## src/rtl/id_ex_ctrl_if.sv

```systemverilog
// ID/EX control bundle: ID-side inputs, decoded reg2loc, registered EX control.
// slave = the stage itself, master = whoever drives ID and consumes EX.
interface id_ex_ctrl_if #(
  parameter int CNT_W = 8
);
  logic [31:0]      id_instr;
  logic             id_valid;
  logic             stall;
  logic             flush;
  logic             id_reg2loc;
  logic [10:0]      ex_opcode;
  logic [1:0]       ex_aluop;
  logic             ex_alusrc;
  logic             ex_memread;
  logic             ex_memwrite;
  logic             ex_memtoreg;
  logic             ex_regwrite;
  logic             ex_branch;
  logic             ex_uncond;
  logic [4:0]       ex_rd;
  logic             ex_valid;
  logic             ex_illegal;
  logic [CNT_W-1:0] illegal_cnt;

  modport slave (
    input  id_instr,
    input  id_valid,
    input  stall,
    input  flush,
    output id_reg2loc,
    output ex_opcode,
    output ex_aluop,
    output ex_alusrc,
    output ex_memread,
    output ex_memwrite,
    output ex_memtoreg,
    output ex_regwrite,
    output ex_branch,
    output ex_uncond,
    output ex_rd,
    output ex_valid,
    output ex_illegal,
    output illegal_cnt
  );

  modport master (
    output id_instr,
    output id_valid,
    output stall,
    output flush,
    input  id_reg2loc,
    input  ex_opcode,
    input  ex_aluop,
    input  ex_alusrc,
    input  ex_memread,
    input  ex_memwrite,
    input  ex_memtoreg,
    input  ex_regwrite,
    input  ex_branch,
    input  ex_uncond,
    input  ex_rd,
    input  ex_valid,
    input  ex_illegal,
    input  illegal_cnt
  );
endinterface

```

## src/rtl/id_ex_ctrl_stage.sv

```systemverilog
// LEGv8 ID main control decoder + ID/EX register with stall/flush.
// Ports: clk, reset (sync, active-high), bus (id_ex_ctrl_if.slave).
module id_ex_ctrl_stage #(
  parameter int CNT_W          = 8,
  parameter bit NOP_ON_ILLEGAL = 1'b1
) (
  input  logic         clk,
  input  logic         reset,
  id_ex_ctrl_if.slave  bus
);

  typedef struct packed {
    logic       alusrc;
    logic       memread;
    logic       memwrite;
    logic       memtoreg;
    logic       regwrite;
    logic       branch;
    logic       uncond;
    logic [1:0] aluop;
    logic       illegal;
  } ctrl_t;

  typedef struct packed {
    logic [10:0] opcode;
    ctrl_t       ctrl;
    logic [4:0]  rd;
    logic        valid;
  } id_ex_t;

  localparam logic [10:0] OP_ADD  = 11'b10001011000;
  localparam logic [10:0] OP_SUB  = 11'b11001011000;
  localparam logic [10:0] OP_AND  = 11'b10001010000;
  localparam logic [10:0] OP_ORR  = 11'b10101010000;
  localparam logic [10:0] OP_LDUR = 11'b11111000010;
  localparam logic [10:0] OP_STUR = 11'b11111000000;

  logic [10:0] op;
  logic        is_rtype;
  logic        is_ldur;
  logic        is_stur;
  logic        is_cbz;
  logic        is_b;
  ctrl_t       dec;
  logic        reg2loc;
  id_ex_t      ld;
  id_ex_t      ex_d;
  id_ex_t      ex_q;
  logic [CNT_W-1:0] cnt_d;
  logic [CNT_W-1:0] cnt_q;
  logic        load_en;
  logic        unused_bits;

  assign op = bus.id_instr[31:21];
  assign unused_bits = ^bus.id_instr[20:5];

  assign is_rtype = (op == OP_ADD) || (op == OP_SUB)
                 || (op == OP_AND) || (op == OP_ORR);
  assign is_ldur  = (op == OP_LDUR);
  assign is_stur  = (op == OP_STUR);
  assign is_cbz   = (op[10:3] == 8'b10110100);
  assign is_b     = (op[10:5] == 6'b000101);

  always_comb begin
    dec     = '0;
    reg2loc = 1'b0;
    unique case (1'b1)
      is_rtype: begin
        dec.regwrite = 1'b1;
        dec.aluop    = 2'b10;
      end
      is_ldur: begin
        dec.alusrc   = 1'b1;
        dec.memread  = 1'b1;
        dec.memtoreg = 1'b1;
        dec.regwrite = 1'b1;
      end
      is_stur: begin
        dec.alusrc   = 1'b1;
        dec.memwrite = 1'b1;
        reg2loc      = 1'b1;
      end
      is_cbz: begin
        dec.branch   = 1'b1;
        dec.aluop    = 2'b01;
        reg2loc      = 1'b1;
      end
      is_b: begin
        dec.uncond   = 1'b1;
      end
      default: begin
        dec.illegal  = 1'b1;
      end
    endcase
  end

  // An invalid ID slot loads a full bubble, opcode and rd included.
  always_comb begin
    ld = '0;
    if (bus.id_valid) begin
      ld.opcode = op;
      ld.ctrl   = dec;
      ld.rd     = bus.id_instr[4:0];
      ld.valid  = !(dec.illegal && NOP_ON_ILLEGAL);
    end
  end

  assign load_en = !bus.flush && !bus.stall;

  always_comb begin
    ex_d = ex_q;
    if (bus.flush) begin
      ex_d = '0;
    end else if (!bus.stall) begin
      ex_d = ld;
    end
  end

  always_comb begin
    cnt_d = cnt_q;
    if (load_en && bus.id_valid && dec.illegal
        && (cnt_q != {CNT_W{1'b1}})) begin
      cnt_d = cnt_q + CNT_W'(1);
    end
  end

  always_ff @(posedge clk) begin
    if (reset) begin
      ex_q  <= '0;
      cnt_q <= '0;
    end else begin
      ex_q  <= ex_d;
      cnt_q <= cnt_d;
    end
  end

  assign bus.id_reg2loc  = reg2loc;
  assign bus.ex_opcode   = ex_q.opcode;
  assign bus.ex_aluop    = ex_q.ctrl.aluop;
  assign bus.ex_alusrc   = ex_q.ctrl.alusrc;
  assign bus.ex_memread  = ex_q.ctrl.memread;
  assign bus.ex_memwrite = ex_q.ctrl.memwrite;
  assign bus.ex_memtoreg = ex_q.ctrl.memtoreg;
  assign bus.ex_regwrite = ex_q.ctrl.regwrite;
  assign bus.ex_branch   = ex_q.ctrl.branch;
  assign bus.ex_uncond   = ex_q.ctrl.uncond;
  assign bus.ex_rd       = ex_q.rd;
  assign bus.ex_valid    = ex_q.valid;
  assign bus.ex_illegal  = ex_q.ctrl.illegal;
  assign bus.illegal_cnt = cnt_q;

endmodule
```

## src/flat_wrapper.sv

```systemverilog
// flat-port wrapper written by rule: the top's interface ports become plain ports
module id_ex_ctrl_stage_flat 
#(
  parameter int CNT_W          = 8,
  parameter bit NOP_ON_ILLEGAL = 1'b1
)
  (clk, reset, bus_id_instr, bus_id_valid, bus_stall, bus_flush, bus_id_reg2loc, bus_ex_opcode, bus_ex_aluop, bus_ex_alusrc, bus_ex_memread, bus_ex_memwrite, bus_ex_memtoreg, bus_ex_regwrite, bus_ex_branch, bus_ex_uncond, bus_ex_rd, bus_ex_valid, bus_ex_illegal, bus_illegal_cnt);
  id_ex_ctrl_if #(.CNT_W(CNT_W)) bus_i ();
  input  logic clk;
  input  logic reset;
  input wire logic [$bits(bus_i.id_instr)-1:0] bus_id_instr;
  input wire logic [$bits(bus_i.id_valid)-1:0] bus_id_valid;
  input wire logic [$bits(bus_i.stall)-1:0] bus_stall;
  input wire logic [$bits(bus_i.flush)-1:0] bus_flush;
  output wire logic [$bits(bus_i.id_reg2loc)-1:0] bus_id_reg2loc;
  output wire logic [$bits(bus_i.ex_opcode)-1:0] bus_ex_opcode;
  output wire logic [$bits(bus_i.ex_aluop)-1:0] bus_ex_aluop;
  output wire logic [$bits(bus_i.ex_alusrc)-1:0] bus_ex_alusrc;
  output wire logic [$bits(bus_i.ex_memread)-1:0] bus_ex_memread;
  output wire logic [$bits(bus_i.ex_memwrite)-1:0] bus_ex_memwrite;
  output wire logic [$bits(bus_i.ex_memtoreg)-1:0] bus_ex_memtoreg;
  output wire logic [$bits(bus_i.ex_regwrite)-1:0] bus_ex_regwrite;
  output wire logic [$bits(bus_i.ex_branch)-1:0] bus_ex_branch;
  output wire logic [$bits(bus_i.ex_uncond)-1:0] bus_ex_uncond;
  output wire logic [$bits(bus_i.ex_rd)-1:0] bus_ex_rd;
  output wire logic [$bits(bus_i.ex_valid)-1:0] bus_ex_valid;
  output wire logic [$bits(bus_i.ex_illegal)-1:0] bus_ex_illegal;
  output wire logic [$bits(bus_i.illegal_cnt)-1:0] bus_illegal_cnt;
  assign bus_i.id_instr = bus_id_instr;
  assign bus_i.id_valid = bus_id_valid;
  assign bus_i.stall = bus_stall;
  assign bus_i.flush = bus_flush;
  assign bus_id_reg2loc = bus_i.id_reg2loc;
  assign bus_ex_opcode = bus_i.ex_opcode;
  assign bus_ex_aluop = bus_i.ex_aluop;
  assign bus_ex_alusrc = bus_i.ex_alusrc;
  assign bus_ex_memread = bus_i.ex_memread;
  assign bus_ex_memwrite = bus_i.ex_memwrite;
  assign bus_ex_memtoreg = bus_i.ex_memtoreg;
  assign bus_ex_regwrite = bus_i.ex_regwrite;
  assign bus_ex_branch = bus_i.ex_branch;
  assign bus_ex_uncond = bus_i.ex_uncond;
  assign bus_ex_rd = bus_i.ex_rd;
  assign bus_ex_valid = bus_i.ex_valid;
  assign bus_ex_illegal = bus_i.ex_illegal;
  assign bus_illegal_cnt = bus_i.illegal_cnt;
  id_ex_ctrl_stage #(.CNT_W(CNT_W), .NOP_ON_ILLEGAL(NOP_ON_ILLEGAL)) u_core (.clk(clk), .reset(reset), .bus(bus_i));
endmodule
```

## config.mk

```make
export PLATFORM = asap7
export DESIGN_NAME = id_ex_ctrl_stage_flat
export DESIGN_NICKNAME = d
export VERILOG_FILES = /design/src/rtl/id_ex_ctrl_if.sv /design/src/rtl/id_ex_ctrl_stage.sv /design/src/flat_wrapper.sv
export SDC_FILE = /design/constraint.sdc
export NUM_CORES = 1
export LEC_CHECK = 0
export BUFFER_PORTS_ARGS = -buffer_cell BUFx2_ASAP7_75t_R
export CAP_MARGIN = 20
export CORE_AREA = 1 1 8 8.2
export CORNER = TC
export CTS_CLUSTER_DIAMETER = 40
export DETAILED_ROUTE_END_ITERATION = 12
export DIE_AREA = 0 0 9 9.2
export PLACE_DENSITY = 0.79
export REMOVE_ABC_BUFFERS = 1
export SETUP_SLACK_MARGIN = 50.0
export SYNTH_ARGS = -nofsm -noshare
export SYNTH_HDL_FRONTEND = slang
export SYNTH_SLANG_ARGS = --single-unit
```

## constraint.sdc

```tcl
# times in ps, capacitances in fF
create_clock -name clk -period 650 [get_ports clk]
set_input_delay 130 -clock clk [delete_from_list [all_inputs] [get_ports clk]]
set_output_delay 130 -clock clk [all_outputs]
set_load 2 [all_outputs]
```

# Word level (Yosys, flattened, before mapping)
# Cells that the tools add are included.
[totals]
ff_bits = 35
latch_bits = 0
ramBits = 0
romBits = 0
elab_cells = 47
mem_count = 0
[op_classes]
add_sub_neg = 1
multipliers = 0
div = 0
order_cmp = 0
n_eq_ne = 9
shifts = 0
mux = 10
bitwise = 0
reduce_logical = 14
[op_table]
columns = ["op", "n"]
rows = [
  ["11-bit equality test, second input constant", 6],
  ["27-bit two-way mux", 1],
  ["8-bit by 1-bit adder with 8-bit output, second input constant", 1],
  ["8-bit equality test, second input constant", 1],
  ["1-bit two-way mux", 8],
  ["8-bit inequality test, second input constant", 1],
  ["2-bit OR reduction", 4],
  ["6-bit by 3-bit equality test with 1-bit output, second input constant", 1],
  ["5-bit OR reduction", 1],
  ["1-bit logical AND", 4],
  ["2-bit case mux with 2 select lines", 1],
  ["1-bit logical OR", 3],
  ["1-bit zero test", 2],
]

# Logic depth before layout (Yosys ltp)
# Gate-level depths: netlist of the first run.
[logic_depth]
word_depth = 8
depth_mapped = 7
mapped_depth_nobuf = 6

# Worst setup path after synthesis of the first run
# No wires, ideal clock.
[synth_timing]
kind = "input to output"
from = "in bus_id_instr[21]"
to = "out bus_id_reg2loc"
arrival_time_ps = 229.3
setup_slack_ps = 290.7
stages = 3
n_path_buf = 0
cell_sequence = "OR4x1 OR4x1 AOI21x1"
[synth_between]
elab_chain_cells = 3
[synth_rtl]
columns = ["element", "line", "rtl"]
rows = [
  ["start: declaration", "flat_wrapper.sv:11", "input wire logic [$bits(bus_i.id_instr)-1:0] bus_id_instr;"],
  ["11-bit equality test", "id_ex_ctrl_stage.sv:60", "assign is_stur = (op == OP_STUR);"],
  ["2-bit OR reduction (no source line)", "n/a", ""],
  ["1-bit two-way mux", "id_ex_ctrl_stage.sv:67", "unique case (1'b1)"],
  ["end: declaration", "flat_wrapper.sv:15", "output wire logic [$bits(bus_i.id_reg2loc)-1:0] bus_id_reg2loc;"],
]
# Every way passes these cells.

# Worst setup path after layout of the first run
[layout_timing]
from = "in bus_id_instr[24]"
to = "out bus_id_reg2loc"
[layout_between]
elab_chain_cells = 3
[layout_rtl]
columns = ["element", "line"]
rows = [
  ["11-bit equality test / 8-bit equality test (equally long branches)", "id_ex_ctrl_stage.sv:60, id_ex_ctrl_stage.sv:61"],
  ["2-bit OR reduction (no source line) *", "n/a"],
  ["1-bit two-way mux *", "id_ex_ctrl_stage.sv:67"],
]
# Mark *: on every way between the ends. The rest lies on a longest branch, timed or not.

==> results of run 1 <==
-- synth_stat cells, types with 2 or more instances --
library cell / instances
BUFx2: 8
OR5x1: 2
AO21x1: 10
NOR2x1: 5
AND3x1: 5
OR3x1: 5
INVx1: 44
AOI21x1: 2
AND5x1: 2
DFFHQNx1: 33
OAI22x1: 3
AND2x2: 27
NAND2x1: 6
OR4x1: 9
AND4x1: 2
OA211x2: 2
OA21x2: 3
AO22x1: 17
-- path summary, 6_finish.rpt --
check | from | endpoint | slack, ps | depth (start not counted)
hold / removal | u_core.bus.illegal_cnt[6] | u_core.bus.illegal_cnt[6] | 65 | 1
hold reg to reg | u_core.bus.illegal_cnt[6] | u_core.bus.illegal_cnt[6] | 65 | 1
setup / recovery | bus_id_instr[24] | bus_id_reg2loc | 246 | 5
setup reg to reg | u_core.bus.illegal_cnt[3] | u_core.bus.illegal_cnt[7] | 397 | 6
-- state kept, by name (all words and copies together) (netlist names) --
name                    cells
u_core.bus.ex_uncond        1
u_core.bus.ex_memwrite      1
u_core.bus.ex_illegal       1
u_core.bus.ex_valid         1
u_core.bus.illegal_cnt      8
u_core.bus.ex_opcode       11
u_core.bus.ex_rd            5
u_core.bus.ex_alusrc        1
u_core.bus.ex_aluop         2
u_core.bus.ex_memtoreg      1
u_core.bus.ex_regwrite      1
-- cell type report --
type	count	area, um^2	area share (%)
inverters	45	1.98	6.87
well taps	52	1.52	5.25
repair buffers	56	4.08	14.1
clock buffers	7	0.554	1.92
multi-input cells	107	11.1	38.5
flip-flops and latches	33	9.62	33.3
-- logic make-up after synthesis --
kind of cell / count (synthesis) / synth area share [%]
simple gates: 67 / 27.0
compound gates: 40 / 20.7
flops: 33 / 41.3
buf+inv: 53 / 11.0
-- power groups by stage --
| stage | Combinational [mW] | Sequential [mW] | Clock, mW |
|---|---|---|---|
| 2_1_floorplan | 0.00619 | 0.0635 | 0 |
| 3_3_place_gp | 0.0116 | 0.0636 | 0 |
| 3_5_place_dp | 0.0117 | 0.0636 | 0 |
| 4_1_cts | 0.0118 | 0.0609 | 0.0312 |
| 5_1_grt | 0.0124 | 0.0609 | 0.0331 |
| 6_report | 0.0117 | 0.0609 | 0.0308 |
-- routing by layer --
layer	global-route usage, %	up-vias	share of wire (%)
M6	0	0	0
M4	3.98	39	12
M2	14.2	925	37
M1	-	752	-
M7	0	-	0
M3	12.6	109	45
M5	3.10	0	5.7
-- metrics by stage --
step / cells / hold WS, ps / total power [mW] / setup slack, ps
3_3_place_gp: 293 / 64.2 / 0.0752 / 247
5_1_grt: 300 / 67.8 / 0.106 / 242
3_5_place_dp: 293 / 65.2 / 0.0753 / 247
6_report: 300 / 65.0 / 0.103 / 246
2_1_floorplan: 185 / 60.7 / 0.0697 / 291
4_1_cts: 300 / 65.0 / 0.104 / 246
==> flow_summary.json, run 1 <==
{
  "synth.avg_cell_area_um2": 0.121,
  "vias": 1825,
  "synthTopCellsByArea": "DFFHQNx1 (41%), AND2x2 (10%), AO22x1 (9.6%), INVx1 (8.3%), OR4x1 (3.9%)",
  "syn_inst": 193,
  "layout_common_cells": "BUFx2 (62), INVx1 (44), DFFHQNx1 (33)",
  "viasPerCell": 6.08,
  "swShare_pct": 24.9,
  "crit_family": "simple AND/OR/NAND/NOR gates",
  "tritoncts": "built",
  "drc_errors": 0,
  "layout-drive-gt1-share_pct": 39.9,
  "hold_buffers": 0,
  "period_minus_slack_ps": 404,
  "grt_overflow": 0,
  "antenna_cells": 0,
  "wire_per_inst_um": 1.47,
  "grt_pass1_vias": 1726,
  "io_buffers": 56,
  "m2Wirelength_um": 162,
  "ir_drop_mv": 0.671,
  "report.final.hold_viol_count": 0,
  "timing.fmax_ghz": 2.47,
  "synth_top_cell_by_area": "DFFHQNx1",
  "fillers": 276,
  "placed_area_um2": 28.3,
  "internal_power_mw": 0.0777,
  "skew_ps": 3.98,
  "finalSetupViolCount": 0,
  "synth-main-ff-cell": "DFFHQNx1",
  "final_util_pct": 59.0,
  "ys_ff_latch": 33,
  "crit_buf_inv": 2,
  "grt_pass1_wl_um": 718,
  "cts_setup_buffers": 0,
  "ctsResizeCount": 0,
  "numClockSinks": 33,
  "p_clk_share_pct": 29.8,
  "synthesis.area_um2": 23.3,
  "start_util_pct": 47.6,
  "firstDrtPassIters": 2,
  "yosysWarnings": 1,
  "cts-root-buf": "BUFx2",
  "synth_cell_types": 26,
  "finalInstanceArea_um2": 28.9,
  "path_max_fanout": 6,
  "slew_violations": 0,
  "tightest_slew_ps": 144,
  "wl_m4_um": 52,
  "nets": 285,
  "die_area_um2": 82.8,
  "cp.arrival_ps": 274,
  "path_cells": "BUFx2 > OR4x1 > OR4x1 > AOI21x1 > BUFx2",
  "total_leakage_power_nw": 26.5,
  "max_stage_delay_ps": 46,
  "power_frac_comb_pct": 11.3,
  "timing_worst_setup_path_type": "input pin to output pin",
  "synth-async-reset-ratio_pct": 0,
  "maxCapViolations": 0,
  "cp-start-kind": "input pin",
  "p_per_area_mw_per_mm2": 3580,
  "grt_setup_unrepaired": "no",
  "p_sw_mw": 0.0258,
  "grt_max_degree": 26,
  "seq_area_frac_synth_pct": 41.3,
  "cts_buffer_depth": 2,
  "grt_use_total_pct": 6.86,
  "seqPwrFrac_pct": 58.9,
  "final_common_cell": "BUFx2",
  "synth.top_cell.area_share_pct": 41.3,
  "endpoint_kind": "output pin",
  "numCtsBuffers": 5,
  "fin_tns_setup_ps": 0,
  "insertion_delay_ps": 50,
  "routed_wl_um": 441,
  "die_h_um": 9.20,
  "slowest_stage": "OR4x1",
  "min_period_over_period_pct": 62.2,
  "place_hpwl_um": 342,
  "die_w_um": 9,
  "status": "complete, no violations",
  "cp.required_ps": 520,
  "rows": 26,
  "area_delta_synth_final_pct": 23.9,
  "place_congestion": 0.501,
  "core-area_um2": 48.9,
  "h-tree-depth": 2,
  "postRouteAntennaNets": 0,
  "routed-wl-m3_um": 200,
  "max-slew-margin-rel_pct": 54.9,
  "drt_iter0_markers": 22,
  "ios": 73,
  "clk_pin_slew_ps": 29,
  "hp-class": "flop to flop"
}
Power figures use the tool's default switching activity.
==> inputs of run 2 (changes only) <==
--- a/config.mk
+++ b/config.mk
@@ -7,12 +7,12 @@
 export LEC_CHECK = 0
 export BUFFER_PORTS_ARGS = -buffer_cell BUFx2_ASAP7_75t_R
 export CAP_MARGIN = 20
-export CORE_AREA = 1 1 8 8.2
+export CORE_AREA = 1 1 8.3 8.5
 export CORNER = TC
 export CTS_CLUSTER_DIAMETER = 40
 export DETAILED_ROUTE_END_ITERATION = 12
-export DIE_AREA = 0 0 9 9.2
-export PLACE_DENSITY = 0.79
+export DIE_AREA = 0 0 9.3 9.5
+export PLACE_DENSITY = 0.77
 export REMOVE_ABC_BUFFERS = 1
 export SETUP_SLACK_MARGIN = 50.0
 export SYNTH_ARGS = -nofsm -noshare
==> constraint.sdc (replaced) <==
# times in ps, capacitances in fF
create_clock -name clk -period 330 [get_ports clk]
set_input_delay 66 -clock clk [delete_from_list [all_inputs] [get_ports clk]]
set_output_delay 66 -clock clk [all_outputs]
set_load 2 [all_outputs]
==> flow_summary.json, run 2 (synthesis gave the netlist of run 1 again) <==
{
  "status": "complete, no violations",
  "m2_usage_pct": 13.0,
  "slew_violations": 0,
  "die_w_um": 9.30,
  "cts-root-buf": "BUFx2",
  "cts_setup_buffers": 0,
  "grt_max_degree": 26,
  "numClockSinks": 33,
  "cp.required_ps": 264,
  "cp-start-kind": "input pin",
  "cts_buffer_depth": 2,
  "path_cells": "BUFx2 > OR4x1 > OR4x1 > AOI21x1 > BUFx2",
  "internal_power_mw": 0.155,
  "final_common_cell": "BUFx2",
  "drc_errors": 0,
  "start_util_pct": 44.2,
  "gr-max-usage-layer": "M2",
  "p_per_area_mw_per_mm2": 7140,
  "place_congestion": 0.494,
  "layout-drive-gt1-share_pct": 40.6,
  "die_area_um2": 88.4,
  "path_max_fanout": 6,
  "max-slew-margin-rel_pct": 53.8,
  "tritoncts": "built",
  "endpoint_kind": "output pin",
  "routed_wl_um": 453,
  "firstDrtPassIters": 2,
  "grt_overflow": 0,
  "wire_per_inst_um": 1.49,
  "period_minus_slack_ps": 275,
  "grt_use_total_pct": 6.39,
  "cp.arrival_ps": 209,
  "skew_ps": 5.76,
  "postRouteAntennaNets": 0,
  "p_sw_mw": 0.0536,
  "use_m3_pct": 12.0,
  "largest_register_ff_count": 11,
  "drt_iter0_markers": 20,
  "grt_setup_unrepaired": "no",
  "antenna_cells": 0,
  "numCtsBuffers": 5,
  "area_delta_synth_final_pct": 25.2,
  "timing.fmax_ghz": 3.64,
  "placed_cells": 297,
  "power_frac_comb_pct": 11.3,
  "maxCapViolations": 0,
  "ios": 73,
  "h-tree-depth": 2,
  "crit_buf_inv": 2,
  "grt_pass1_wl_um": 719,
  "slowest_stage": "OR4x1",
  "fin_tns_setup_ps": 0,
  "ctsResizeCount": 0,
  "crit_family": "simple AND/OR/NAND/NOR gates",
  "seqPwrFrac_pct": 57.6,
  "core-area_um2": 52.8,
  "hold_slack_ps": 29.3,
  "total_leakage_power_nw": 26.8,
  "insertion_delay_ps": 52,
  "max_stage_delay_ps": 46,
  "hp-class": "input pin to flop",
  "finalSetupViolCount": 0,
  "fillers": 291,
  "die_h_um": 9.50,
  "nets": 287,
  "stdcell_count": 305,
  "vias": 1823,
  "place_hpwl_um": 353,
  "use_m4_pct": 2.34,
  "tightest_slew_ps": 148,
  "swShare_pct": 25.8,
  "p_clk_share_pct": 31.0,
  "clk_pin_slew_ps": 33,
  "viasPerCell": 5.98,
  "rows": 27,
  "timing_worst_setup_path_type": "input pin to output pin",
  "min_period_over_period_pct": 83.2,
  "hold_buffers": 0,
  "ir_drop_mv": 1.89,
  "report.final.hold_viol_count": 0,
  "layout_common_cells": "BUFx2 (62), INVx1 (44), DFFHQNx1 (33)",
  "grt_pass1_vias": 1717,
  "io_buffers": 56
}
[run 2: changes by cell type in the layout (fill, tap and decap cells not counted), sizes merged]
cell / before / now
INV: 45 / 46
BUF: 63 / 65
[run 2: final cells by class]
type                            instances  area, um^2  area share, %
Clock inverter                          1      0.0729          0.250
Timing Repair Buffer                   58        4.26           14.6
Tap cell                               54        1.57           5.40
Inverter                               45        1.98           6.80
Sequential cell                        33        9.62           33.0
Clock buffer                            7       0.554           1.90
Multi-Input combinational cell        107        11.1           38.1
[run 2: path summary, 6_finish.rpt]
| check | cells after the start | startpoint | slack (ps) | end |
|---|---|---|---|---|
| max | 5 | bus_id_instr[24] | 55 | bus_id_reg2loc |
| min | 2 | reset | 29 | u_core.bus.illegal_cnt[0] |
| max reg2reg | 6 | u_core.bus.illegal_cnt[3] | 68 | u_core.bus.illegal_cnt[7] |
| min reg2reg | 1 | u_core.bus.illegal_cnt[7] | 57 | u_core.bus.illegal_cnt[6] |
[run 2: power by group through the flow]
stage	clock (mW)	sequential (mW)	combinational [mW]
after floorplan	0	0.125	0.0122
after global placement	0	0.125	0.0235
after detailed placement	0	0.125	0.0236
after CTS	0.0654	0.120	0.0237
after global routing	0.0693	0.120	0.0249
final	0.0646	0.120	0.0236
[run 2: per-layer routing]
layer / up-vias / routed length, um
M4: 42 / 35
M2: 926 / 179
M3: 96 / 200
M1: 757 / -
M6: 0 / 0
M5: 2 / 38
M7: - / 0
[run 2: stage by stage]
stage,power [mW],instance area (um^2),utilization (%),setup slack [ps]
after floorplan,0.137,22.7,-,62.1
after global placement,0.149,28.5,54.1,24.6
after detailed placement,0.149,28.5,54.1,25.0
after CTS,0.209,29.2,55.3,54.5
after global routing,0.214,29.2,55.3,50.3
final,0.208,29.2,55.3,55.5
